File: config.mk
export PLATFORM = asap7
export DESIGN_NAME = fpga_instruction_arbiter
export DESIGN_NICKNAME = d
export VERILOG_FILES = /design/src/rtl/fpga_instruction_arb_pkg.sv /design/src/rtl/fpga_rr_pick.sv /design/src/rtl/fpga_instruction_arbiter.sv
export SDC_FILE = /design/constraint.sdc
export NUM_CORES = 1
export LEC_CHECK = 0
export ABC_AREA = 1
export BUFFER_PORTS_ARGS = -buffer_cell BUFx4_ASAP7_75t_R
export CORE_AREA = 3 3 14.4 14.6
export CORNER = BC
export CTS_CLUSTER_SIZE = 40
export DETAILED_ROUTE_END_ITERATION = 8
export DIE_AREA = 0 0 17.4 17.6
export GPL_ROUTABILITY_DRIVEN = 0
export MAX_ROUTING_LAYER = M5
export PLACE_DENSITY = 0.8
export SYNTH_ARGS = -nofsm -noshare
export SYNTH_HDL_FRONTEND = slang
export SYNTH_HIERARCHICAL = 1
export SYNTH_MINIMUM_KEEP_SIZE = 0
export SYNTH_SLANG_ARGS = --single-unit
File: constraint.sdc
# times in ps, capacitances in fF
create_clock -name clk -period 560 [get_ports clk]
set_input_delay 84 -clock clk [delete_from_list [all_inputs] [get_ports clk]]
set_output_delay 84 -clock clk [all_outputs]
set_load 0.5 [all_outputs]
File: src/rtl/fpga_instruction_arb_pkg.sv
// Shared types and sizing constants for the Neo-chip instruction link arbiter.
package fpga_instruction_arb_pkg;

  typedef enum logic [2:0] {
    IDLE = 3'd0,
    REQ  = 3'd1,
    ACKD = 3'd2,
    REL  = 3'd3,
    NEXT = 3'd4
  } arb_state_t;

  localparam int INSTR_W    = 147;
  localparam int CHUNK_W    = 32;
  localparam int CHUNKS_DEF = (INSTR_W + CHUNK_W - 1) / CHUNK_W;

endpackage

File: src/rtl/fpga_rr_pick.sv
// Combinational round-robin picker: first set request strictly after rr_ptr, wrapping.
module fpga_rr_pick #(
  parameter int N  = 2,
  parameter int IW = (N > 1) ? $clog2(N) : 1
) (
  input  logic [N-1:0]  req,
  input  logic [IW-1:0] rr_ptr,
  output logic          valid,
  output logic [IW-1:0] idx
);

  always_comb begin
    valid = 1'b0;
    idx   = '0;
    // The pointer itself is searched last, so the previous owner has lowest priority.
    for (int k = 1; k <= N; k++) begin
      if (!valid && req[(int'(rr_ptr) + k) % N]) begin
        valid = 1'b1;
        idx   = IW'((int'(rr_ptr) + k) % N);
      end
    end
  end

endmodule

File: src/rtl/fpga_instruction_arbiter.sv
// Round-robin arbiter sharing the 4-phase instruction link to the Neo chip,
// granting one whole instruction per owner, with a per-handshake stall watchdog.
module fpga_instruction_arbiter
  import fpga_instruction_arb_pkg::*;
#(
  parameter int NUM_REQ = 2,
  parameter int DATA_W  = CHUNK_W,
  parameter int CHUNKS  = CHUNKS_DEF,
  parameter int TIMEOUT = 1024
) (
  input  logic                        clk,
  input  logic                        rst,
  input  logic [NUM_REQ-1:0]          src_req,
  input  logic [NUM_REQ*DATA_W-1:0]   src_chunk,
  output logic [NUM_REQ-1:0]          src_ack,
  output logic                        link_req,
  output logic [DATA_W-1:0]           link_chunk,
  input  logic                        link_ack,
  output logic                        busy,
  output logic [$clog2(NUM_REQ)-1:0]  grant_id,
  output logic                        timeout_err,
  input  logic                        err_clr
);

  localparam int ID_W  = $clog2(NUM_REQ);
  localparam int CNT_W = (CHUNKS > 1) ? $clog2(CHUNKS) : 1;
  localparam int WD_W  = (TIMEOUT > 1) ? $clog2(TIMEOUT) : 1;

  localparam logic [CNT_W-1:0] LAST_CHUNK = CNT_W'(CHUNKS - 1);
  localparam logic [WD_W-1:0]  WD_LAST    = WD_W'((TIMEOUT > 0) ? TIMEOUT - 1 : 0);
  localparam logic [ID_W-1:0]  RR_RESET   = ID_W'(NUM_REQ - 1);

  arb_state_t         state_q, state_d;
  logic [CNT_W-1:0]   chunk_cnt_q, chunk_cnt_d;
  logic [ID_W-1:0]    rr_ptr_q, rr_ptr_d;
  logic [ID_W-1:0]    grant_id_q, grant_id_d;
  logic [DATA_W-1:0]  link_chunk_q, link_chunk_d;
  logic               link_req_q, link_req_d;
  logic [NUM_REQ-1:0] src_ack_q, src_ack_d;
  logic               timeout_err_q, timeout_err_d;
  logic [WD_W-1:0]    wd_cnt_q, wd_cnt_d;
  logic               busy_q, busy_d;

  logic               pick_valid_s;
  logic [ID_W-1:0]    pick_idx_s;
  logic               wd_expired_s;
  logic               timeout_set_s;

  fpga_rr_pick #(
    .N  (NUM_REQ),
    .IW (ID_W)
  ) u_pick (
    .req    (src_req),
    .rr_ptr (rr_ptr_q),
    .valid  (pick_valid_s),
    .idx    (pick_idx_s)
  );

  assign wd_expired_s = (TIMEOUT != 0) && (wd_cnt_q == WD_LAST);

  always_comb begin
    state_d       = state_q;
    chunk_cnt_d   = chunk_cnt_q;
    rr_ptr_d      = rr_ptr_q;
    grant_id_d    = grant_id_q;
    link_chunk_d  = link_chunk_q;
    link_req_d    = link_req_q;
    src_ack_d     = src_ack_q;
    timeout_set_s = 1'b0;

    case (state_q)
      IDLE: begin
        if (pick_valid_s) begin
          grant_id_d   = pick_idx_s;
          link_chunk_d = src_chunk[int'(pick_idx_s) * DATA_W +: DATA_W];
          link_req_d   = 1'b1;
          state_d      = REQ;
        end else begin
          state_d = IDLE;
        end
      end
      REQ: begin
        // A source dropping its request here is a protocol violation and is ignored.
        if (link_ack) begin
          src_ack_d[grant_id_q] = 1'b1;
          state_d               = ACKD;
        end else if (wd_expired_s) begin
          timeout_set_s = 1'b1;
        end else begin
          state_d = REQ;
        end
      end
      ACKD: begin
        if (!src_req[grant_id_q]) begin
          link_req_d = 1'b0;
          state_d    = REL;
        end else begin
          state_d = ACKD;
        end
      end
      REL: begin
        if (!link_ack) begin
          src_ack_d = '0;
          if (chunk_cnt_q == LAST_CHUNK) begin
            chunk_cnt_d = '0;
            rr_ptr_d    = grant_id_q;
            state_d     = IDLE;
          end else begin
            chunk_cnt_d = chunk_cnt_q + CNT_W'(1);
            state_d     = NEXT;
          end
        end else if (wd_expired_s) begin
          timeout_set_s = 1'b1;
        end else begin
          state_d = REL;
        end
      end
      NEXT: begin
        // Only the owner may continue; other sources wait for IDLE.
        if (src_req[grant_id_q]) begin
          link_chunk_d = src_chunk[int'(grant_id_q) * DATA_W +: DATA_W];
          link_req_d   = 1'b1;
          state_d      = REQ;
        end else begin
          state_d = NEXT;
        end
      end
      default: begin
        state_d = IDLE;
      end
    endcase

    // Abandon the stalled instruction and demote its source.
    if (timeout_set_s) begin
      link_req_d  = 1'b0;
      src_ack_d   = '0;
      chunk_cnt_d = '0;
      rr_ptr_d    = grant_id_q;
      state_d     = IDLE;
    end else begin
      state_d = state_d;
    end

    if (timeout_set_s) begin
      timeout_err_d = 1'b1;
    end else if (err_clr) begin
      timeout_err_d = 1'b0;
    end else begin
      timeout_err_d = timeout_err_q;
    end

    if (state_d != state_q) begin
      wd_cnt_d = '0;
    end else if (state_q == REQ || state_q == REL) begin
      wd_cnt_d = wd_cnt_q + WD_W'(1);
    end else begin
      wd_cnt_d = '0;
    end

    busy_d = (state_d != IDLE);
  end

  always_ff @(posedge clk) begin
    if (!rst) begin
      state_q       <= IDLE;
      chunk_cnt_q   <= '0;
      rr_ptr_q      <= RR_RESET;
      grant_id_q    <= '0;
      link_chunk_q  <= '0;
      link_req_q    <= 1'b0;
      src_ack_q     <= '0;
      timeout_err_q <= 1'b0;
      wd_cnt_q      <= '0;
      busy_q        <= 1'b0;
    end else begin
      state_q       <= state_d;
      chunk_cnt_q   <= chunk_cnt_d;
      rr_ptr_q      <= rr_ptr_d;
      grant_id_q    <= grant_id_d;
      link_chunk_q  <= link_chunk_d;
      link_req_q    <= link_req_d;
      src_ack_q     <= src_ack_d;
      timeout_err_q <= timeout_err_d;
      wd_cnt_q      <= wd_cnt_d;
      busy_q        <= busy_d;
    end
  end

  assign src_ack     = src_ack_q;
  assign link_req    = link_req_q;
  assign link_chunk  = link_chunk_q;
  assign busy        = busy_q;
  assign grant_id    = grant_id_q;
  assign timeout_err = timeout_err_q;

endmodule
==> results_dict.tcl, run 1 <==
set metrics [dict create \
    yosysSeqAreaShare 0.282 \
    cap_violations 0 \
    ir_drop_v 0.00189 \
    clk_pin_slew_ps 23 \
    avgSynthCellArea_um2 0.107 \
    final_antenna_net_count 0 \
    cts_max_path_buffers 2 \
    hpwl_um 1160 \
    cts_buffers 5 \
    cts_sinks 55 \
    synth_largest_area_cell "DFFHQNx1" \
    setup_viol 0 \
    yosysUniqueCellTypes 26 \
    die_height_um 17.6 \
    p_comb_frac 0.373 \
    io_buffers 107 \
    dieArea_um2 306 \
    p_total_mw 0.455 \
    required_ps 599 \
    final_cells 702 \
    drtIter0Drc 88 \
    slew_headroom 0.329 \
    power_density_nw_per_um2 6550 \
    power_leakage_nw 44.6 \
    finalNetCount 687 \
    grt_max_degree 38 \
    post-cts-setup-buffers 0 \
    final_max_slew_viol_count 0 \
    vias_per_cell 6.45 \
    grt_pass1_vias 4314 \
    fin_crit_sh 0.623 \
    cts_resized 0 \
    fp.dieW_um 17.4 \
    grt_pass1_wl_um 2280 \
    rsz0062_at_grt "no" \
    crit_fanout 33 \
    worst_pin_slew_ps 215 \
    ctsHtreeMaxLevel 2 \
    cts_tree "built" \
    area_delta_synth_final_pct 21.8 \
    ctsHoldBuffers 0 \
    clock_latency_ps 45 \
    core.rowCount 42 \
    synthesis.area_um2 56.9 \
    final_hold_viol_count 0 \
    finalSetupTns_ps 0 \
    p_int_mw 0.311 \
    synth_fp_nets 600 \
    skew_ps 3.23 \
    core_um2 129 \
    track_usage 0.0759 \
    worstPathCellList "NAND2x1, NOR2x1, AOI21x1, INVx3, AO21x1, AND2x2" \
    synth_seq_cells 55 \
    yosysWarnings 33 \
    clkPwrFrac 0.227 \
    final_core_util 0.540 \
    startpoint_type "flip-flop" \
    wl_um 1510 \
    layout_min_cycle_time_ps 349 \
    yosys.area.top_type_share 0.282 \
    vias 4529 \
    status "completed" \
    synth_flop_cell "DFFHQNx1" \
    critPathSlowestCell "AOI21x1" \
    worstHoldPathType "reg2reg" \
    clock.fmax_mhz 2860 \
    cp_slowest_stage_delay_ps 77 \
    seqPwrFrac 0.400 \
    layout_setup_ws_ps 211 \
    wire_per_inst_um 2.15 \
    arrival_ps 388 \
    drc_errors 0 \
    asyncSetResetFlopFracSynth 0 \
    cp-end-kind "flip-flop" \
    grt_overflow_total 0 \
    ys_top_cells_by_area "DFFHQNx1 (28%), NAND2x1 (23%), AO21x1 (15%)" \
    netSwitchingFraction 0.316 \
    fill_cells 673 \
    cts-root-buf "BUFx4" \
    post-place-ws_ps 222 \
    start_util 0.443 \
    switchingPower_mw 0.143 \
    drive_gt1_frac 0.239 \
    dr.pass1.iters 4 \
    boundaryPins 108 \
    dp_cells 694 \
    netlist_instances 530 \
    path_class "reg2reg" \
    n_antenna_cell 0 \
]
==> synth_stat cells, types with 2 or more instances <==
master / n
AND2x2: 4
AND3x1: 33
AO21x1: 100
AOI211x1: 2
AOI21x1: 8
BUFx2: 25
BUFx3: 3
BUFx4f: 2
DFFHQNx1: 55
INVx1: 51
INVx2: 2
NAND2x1: 149
NAND2x2: 2
NAND3x2: 2
NOR2x1: 66
NOR3x1: 2
OA21x2: 3
OAI21x1: 3
OR2x2: 5
XNOR2x2: 5
XOR2x2: 3
==> final cells by class <==
cell class	count	area, um2	area share
Multi-Input combinational cell	389	35.9	0.518
Tap cell	84	2.45	0.0353
Timing Repair Buffer	111	11.3	0.162
Clock buffer	8	1.18	0.0170
Sequential cell	55	16.0	0.231
Inverter	55	2.52	0.0364
==> power groups by stage <==
stage / combinational, mW / clock (mW) / sequential (mW)
2_1_floorplan: 0.115 / 0 / 0.185
3_5_place_dp: 0.170 / 0 / 0.188
6_report: 0.169 / 0.103 / 0.182
4_1_cts: 0.171 / 0.104 / 0.182
3_3_place_gp: 0.168 / 0 / 0.188
5_1_grt: 0.179 / 0.108 / 0.183
==> state kept, by name, summed over array words and instances (netlist names) <==
signal	flops
busy	1
chunk_cnt_q	3
grant_id	1
link_chunk	32
link_req	1
rr_ptr_q	1
src_ack	2
state_q	3
timeout_err	1
wd_cnt_q	10
==> logic make-up after synthesis <==
family | count (synthesis) | synth area share
simple gates | 264 | 0.419
xor+xnor | 8 | 0.0225
flops | 55 | 0.282
buf+inv | 86 | 0.0876
compound gates | 117 | 0.190
==> path summary, 6_finish.rpt <==
| path | start | endpoint | slack [ps] | cells after the start |
|---|---|---|---|---|
| max | state_q[1]$_SDFF_PN0_ | link_req$_SDFFE_PP0P_ | 211 | 6 |
| min | chunk_cnt_q[1]$_SDFFE_PP0P_ | chunk_cnt_q[1]$_SDFFE_PP0P_ | 47 | 1 |
| max reg2reg | state_q[1]$_SDFF_PN0_ | link_req$_SDFFE_PP0P_ | 211 | 6 |
| min reg2reg | chunk_cnt_q[1]$_SDFFE_PP0P_ | chunk_cnt_q[1]$_SDFFE_PP0P_ | 47 | 1 |
==> layout by cell type (no fill, tap or decap) <==
cell,netlist,layout
AND3x1,33,33
OA211x2,1,1
INVx5,1,1
BUFx4f,2,2
NOR2x1,66,66
AOI21x1,8,8
AO21x1,100,100
INVx2,2,2
BUFx3,3,4
XNOR2x2,5,5
INVx1,51,51
NAND3x1,1,1
NAND2x2,2,2
BUFx24,0,1
OA21x2,3,3
XOR2x2,3,3
AND2x2,4,4
NAND3x2,2,2
NOR3x1,2,2
AOI211x1,2,2
BUFx4,0,112
NAND2x1,149,149
INVx3,1,1
OR2x2,5,5
DFFHQNx1,55,55
OAI21x1,3,3
==> metrics by stage <==
stage | cell area [um2] | hold WS, ps
floorplan | 56.9 | 44.3
global placement | 68.2 | 45.5
detailed placement | 68.2 | 47.0
CTS | 69.4 | 47.9
global route | 69.4 | 49.4
finish | 69.4 | 46.9
==> metal layers <==
metal / vias up / global-route usage / wire length [um]
M2: 2322 / 0.127 / 559
M3: 312 / 0.111 / 660
M4: 62 / 0.0254 / 198
M7: - / - / 0
M5: 0 / 0.0203 / 91
M1: 1833 / - / -
M6: 0 / - / 0
==> critical path: cells and delay by family (launching register included) <==
| family | cells | cell delay (ps) |
|---|---|---|
| buffers and inverters | 1 | 58 |
| and+or+nand+nor | 3 | 102 |
| DFF | 1 | 60 |
| AOI/OAI and AO/OA | 2 | 98 |
Power figures use the tool's default switching activity.
==> run 2, diff against run 1 <==
Clock period 560 ps to 330 ps, I/O delays scaled along.
==> results_dict.tcl, run 2 (same netlist as run 1, synthesis figures left out) <==
set metrics [dict create \
    final_core_util 0.541 \
    ctsHtreeMaxLevel 2 \
    vias 4565 \
    path_class "reg2reg" \
    worstHoldPathType "in2reg" \
    final_cells 707 \
    min_from "rst" \
    dr.pass1.iters 3 \
    hpwl_um 1190 \
    mostFrequentLayoutCells "NAND2x1 (149), BUFx4 (112), AO21x1 (100)" \
    io_buffers 107 \
    layout_min_cycle_time_ps 263 \
    fp.dieW_um 17.4 \
    track_usage 0.0753 \
    setup_viol 0 \
    r2r_end "link_chunk[23]$_SDFFE_PN0P_" \
    crit_start "grant_id$_SDFFE_PN0P_" \
    cp_top_family "buffers and inverters" \
    grt_max_degree 38 \
    critPathSlowestCell "DFFHQNx1" \
    power_density_nw_per_um2 10700 \
    wire_per_inst_um 2.14 \
    mostFrequentLayoutCell "NAND2x1" \
    drtIter0Drc 47 \
    cts_max_path_buffers 2 \
    dp_cells 699 \
    rrSetupSlack_ps 67 \
    core.rowCount 42 \
    final_max_slew_viol_count 0 \
    cp.buffers_inverters 2 \
    n_antenna_cell 0 \
    worst_pin_slew_ps 121 \
    cts_sinks 55 \
    clock.fmax_mhz 3800 \
    crit_top_cell "NAND2x1" \
    holdPathStages 2 \
    ctsHoldBuffers 0 \
    drc_errors 0 \
    crit_fanout 37 \
    cp-end-kind "flip-flop" \
    cts_buffers 5 \
    finalNetCount 692 \
    grt_overflow_total 0 \
    required_ps 368 \
    vias_per_cell 6.46 \
    largest_reg_flops 32 \
    cp_slowest_stage_delay_ps 54 \
    grt_pass1_vias 4299 \
    start_util 0.443 \
    reg2regPathDepth 7 \
    startpoint_type "flip-flop" \
    rsz0062_at_grt "no" \
    skew_ps 2.68 \
    clock_latency_ps 44 \
    status "completed" \
    fill_cells 684 \
    slew_headroom 0.623 \
    cts-root-buf "BUFx4" \
    die_height_um 17.6 \
    drive_gt1_frac 0.246 \
    dieArea_um2 306 \
    final_antenna_net_count 0 \
    hold_end "state_q[1]$_SDFF_PN0_" \
    cts_tree "built" \
    worstPathCellList "INVx5, NAND2x1, NAND2x1, AOI21x1, INVx3, AND3x1, NOR2x1" \
    r2r_start "grant_id$_SDFFE_PN0P_" \
    arrival_ps 301 \
    fin_crit_sh 0.797 \
    grt_pass1_wl_um 2290 \
    post-cts-setup-buffers 0 \
    ir_drop_v 0.00287 \
    p_total_mw 0.743 \
    wl_um 1510 \
    finalSetupTns_ps 0 \
    final_hold_viol_count 0 \
    cts_resized 0 \
    power_leakage_nw 44.8 \
    core_um2 129 \
    clk_pin_slew_ps 22 \
    cap_violations 0 \
    area_delta_synth_final_pct 22.2 \
    boundaryPins 108 \
]
run 2: where the power goes:
| part | switching, mW | internal (mW) | total, mW |
|---|---|---|---|
| registers | 0.0184 | 0.290 | 0.309 |
| logic | 0.143 | 0.144 | 0.286 |
| clock network | 0.0817 | 0.0661 | 0.148 |
| total | 0.243 | 0.500 | 0.743 |
run 2: worst max path at each step:
stage                                              to  cells past startpoint
after floorplan               src_ack[0]$_SDFFE_PP0P_                      8
after global placement    link_chunk[22]$_SDFFE_PN0P_                      7
after detailed placement  link_chunk[28]$_SDFFE_PN0P_                      7
after CTS                 link_chunk[28]$_SDFFE_PN0P_                      7
after global routing      link_chunk[29]$_SDFFE_PN0P_                      7
final                     link_chunk[23]$_SDFFE_PN0P_                      7
run 2: per-stage QoR:
stage | setup slack (ps) | hold WS (ps) | instance area [um2]
after floorplan | 141 | 44.3 | 56.9
after detailed placement | 60.2 | 46.4 | 68.6
after global placement | 67.4 | 45.5 | 68.6
after CTS | 63.1 | 24.4 | 69.6
after global routing | 52.4 | 23.5 | 69.6
final | 67.1 | 25.2 | 69.6
run 2: final cells by class:
cell class	instances	area, um2	area share
Timing Repair Buffer	116	11.7	0.168
Clock inverter	1	0.0729	0.00105
Clock buffer	7	0.860	0.0124
Tap cell	84	2.45	0.0352
Sequential cell	55	16.0	0.231
Multi-Input combinational cell	389	35.9	0.516
Inverter	55	2.52	0.0363
run 2: layer usage:
metal	wire length [um]	vias to the layer above	track usage
M4	187	58	0.0223
M7	0	-	-
M5	74	0	0.0162
M6	0	0	-
M1	-	1843	-
M3	682	286	0.112
M2	569	2378	0.130
run 2: worst reg2reg max path: stages, from the launching register on:
cell      delay [ps]
DFFHQNx1          54
INVx5             26
NAND2x1           20
NAND2x1           14
AOI21x1           51
INVx3             50
AND3x1            34
NOR2x1             8
==> run 3, diff against run 2 <==
Settings changed: ABC_AREA 1 to 0, CORE_AREA 3 3 14.4 14.6 to 3 3 12.7 12.9, DIE_AREA 0 0 17.4 17.6 to 0 0 15.7 15.9, PLACE_DENSITY 0.8 to 0.85.
Clock period 330 ps to 210 ps, I/O delays scaled along.
==> results_dict.tcl, run 3 <==
set metrics [dict create \
    die_height_um 15.9 \
    mostFrequentLayoutCell "BUFx4" \
    avgSynthCellArea_um2 0.129 \
    synthesis.area_um2 41.1 \
    ir_drop_v 0.00659 \
    vias_per_cell 7.17 \
    skew_ps 5.11 \
    cts_buffers 5 \
    wl_um 1220 \
    critPathSlowestCell "DFFHQNx2" \
    vias 3572 \
    crit_fanout 31 \
    boundaryPins 108 \
    clk_pin_slew_ps 40 \
    power_density_nw_per_um2 18100 \
    cp_top_family "simple AND/OR/NAND/NOR gates" \
    arrival_ps 250 \
    fp.dieW_um 15.7 \
    r2r_end "link_chunk[27]$_SDFFE_PN0P_" \
    io_buffers 107 \
    status "completed" \
    reg2regPathDepth 6 \
    p_total_mw 0.999 \
    cts_max_path_buffers 2 \
    grt_pass1_vias 3265 \
    ctsHtreeMaxLevel 2 \
    yosys.area.top_type_share 0.391 \
    min_from "err_clr" \
    asyncSetResetFlopFracSynth 0 \
    p_comb_frac 0.331 \
    cts_sinks 55 \
    seqPwrFrac 0.474 \
    ys_top_cells_by_area "DFFHQNx1 (39%), AO221x1 (11%), OA211x2 (9.9%)" \
    grt_overflow_total 0 \
    cp.depth 6 \
    synth_largest_area_cell "DFFHQNx1" \
    track_usage 0.0716 \
    final_core_util 0.604 \
    layout_min_cycle_time_ps 204 \
    cp_slowest_stage_delay_ps 58 \
    cts_tree "built" \
    clock_latency_ps 46 \
    final_max_slew_viol_count 0 \
    drtIter0Drc 132 \
    cp.buffers_inverters 1 \
    core_um2 91.3 \
    clkPwrFrac 0.194 \
    synth_fp_nets 388 \
    required_ps 256 \
    start_util 0.449 \
    startpoint_type "flip-flop" \
    rsz0062_at_grt "no" \
    synth_common_cells "DFFHQNx1 (55), INVx1 (48), AND3x1 (43)" \
    core.rowCount 35 \
    worstHoldPathType "in2reg" \
    grt_pass1_wl_um 1740 \
    synth_most_common_cell "DFFHQNx1" \
    p_int_mw 0.709 \
    final_antenna_net_count 0 \
    cap_violations 0 \
    critPathCapture "link_chunk[27]$_SDFFE_PN0P_" \
    area_delta_synth_final_pct 34.4 \
    setup_viol 0 \
    drive_gt1_frac 0.486 \
    holdPathStages 3 \
    mostFrequentLayoutCells "BUFx4 (107), DFFHQNx1 (51), INVx1 (47)" \
    slew_headroom 0.859 \
    power_leakage_nw 34.2 \
    netSwitchingFraction 0.291 \
    worstPathCellList "NAND2x1, OR3x1, BUFx6f, AND3x1, AO221x1, OA211x2" \
    synth_flop_cell "DFFHQNx1" \
    crit_start "state_q[1]$_SDFF_PN0_" \
    wire_per_inst_um 2.45 \
    design_area_um2 55.2 \
    dp_cells 488 \
    hpwl_um 979 \
    ctsHoldBuffers 0 \
    grt_max_degree 32 \
    dieArea_um2 250 \
    path_class "reg2reg" \
    cts-root-buf "BUFx2" \
    fin_crit_sh 0.973 \
    final_cells 498 \
    n_antenna_cell 0 \
    yosysWarnings 33 \
    yosysSeqAreaShare 0.391 \
    finalNetCount 497 \
    largest_reg_flops 32 \
    netlist_instances 318 \
    rrSetupSlack_ps 6 \
    switchingPower_mw 0.291 \
    clock.fmax_mhz 4890 \
    drc_errors 0 \
    yosysUniqueCellTypes 28 \
    final_hold_viol_count 0 \
    dpl_cell_area_um2 53.9 \
    cp-end-kind "flip-flop" \
    synth_seq_cells 55 \
    worst_pin_slew_ps 45.2 \
    dr.pass1.iters 4 \
    r2r_start "state_q[1]$_SDFF_PN0_" \
]
run 3: cell types whose count changed in the layout (fill, tap and decap cells not counted), sizes merged, moves of 8 or more:
cell / before / now
BUF: 123 / 133
AND3: 33 / 43
AO221: 0 / 32
AO21: 100 / 4
AND2: 4 / 12
NAND2: 151 / 9
OA211: 1 / 35
NOR2: 66 / 5
run 3: metal layers:
| layer | up-vias | global-route usage | wire length [um] |
|---|---|---|---|
| M1 | 1364 | - | - |
| M2 | 1845 | 0.116 | 421 |
| M3 | 289 | 0.0966 | 501 |
| M4 | 74 | 0.0240 | 152 |
| M5 | 0 | 0.0346 | 142 |
| M6 | 0 | - | 0 |
| M7 | - | - | 0 |
run 3: kinds of logic after synthesis:
family	after synthesis	share of synthesized area
XOR/XNOR	6	0.0234
buffers and inverters	76	0.102
AND/OR/NAND/NOR	84	0.188
flip-flops	55	0.391
AO/OA/AOI/OAI	97	0.297
run 3: layout make-up:
type,count,area [um2]
inverters,49,2.17
fillers,457,36.2
clock buffers,5,0.365
repair buffers,128,12.9
multi-input cells,188,21.0
clock inverters,3,0.539
well taps,70,2.04
flip-flops and latches,55,16.1
run 3: power groups by stage:
stage / combinational, mW / clock, mW / sequential [mW]
3_3_place_gp: 0.327 / 0 / 0.488
2_1_floorplan: 0.190 / 0 / 0.483
4_1_cts: 0.331 / 0.196 / 0.474
5_1_grt: 0.348 / 0.204 / 0.477
3_5_place_dp: 0.330 / 0 / 0.489
6_report: 0.331 / 0.194 / 0.474
run 3: per-stage QoR:
stage                     setup TNS (ps)  hold WS, ps  worst slack (ps)
final                                  0         4.89              5.59
after global routing                   0         2.70             0.367
after CTS                              0         4.36           0.00291
after detailed placement               0         44.9              2.20
after global placement                 0         44.8              5.67
after floorplan                    -1.69         34.7            -0.562
run 3: worst min-delay path, cell delays in order:
cell,delay (ps)
BUFx4,15
OAI21x1,6
AND2x2,13
run 3: what timing repair did:
item	in CTS	in global routing
setup buffers	0	1
setup endpoints to repair	0	37
resized for setup	0	6
run 3: worst min path at each step:
stage                                           to
after detailed placement    wd_cnt_q[4]$_SDFF_PP0_
after CTS                 timeout_err$_SDFFE_PN0P_
after global placement      wd_cnt_q[4]$_SDFF_PP0_
final                     timeout_err$_SDFFE_PN0P_
after floorplan              state_q[1]$_SDFF_PN0_
after global routing      timeout_err$_SDFFE_PN0P_
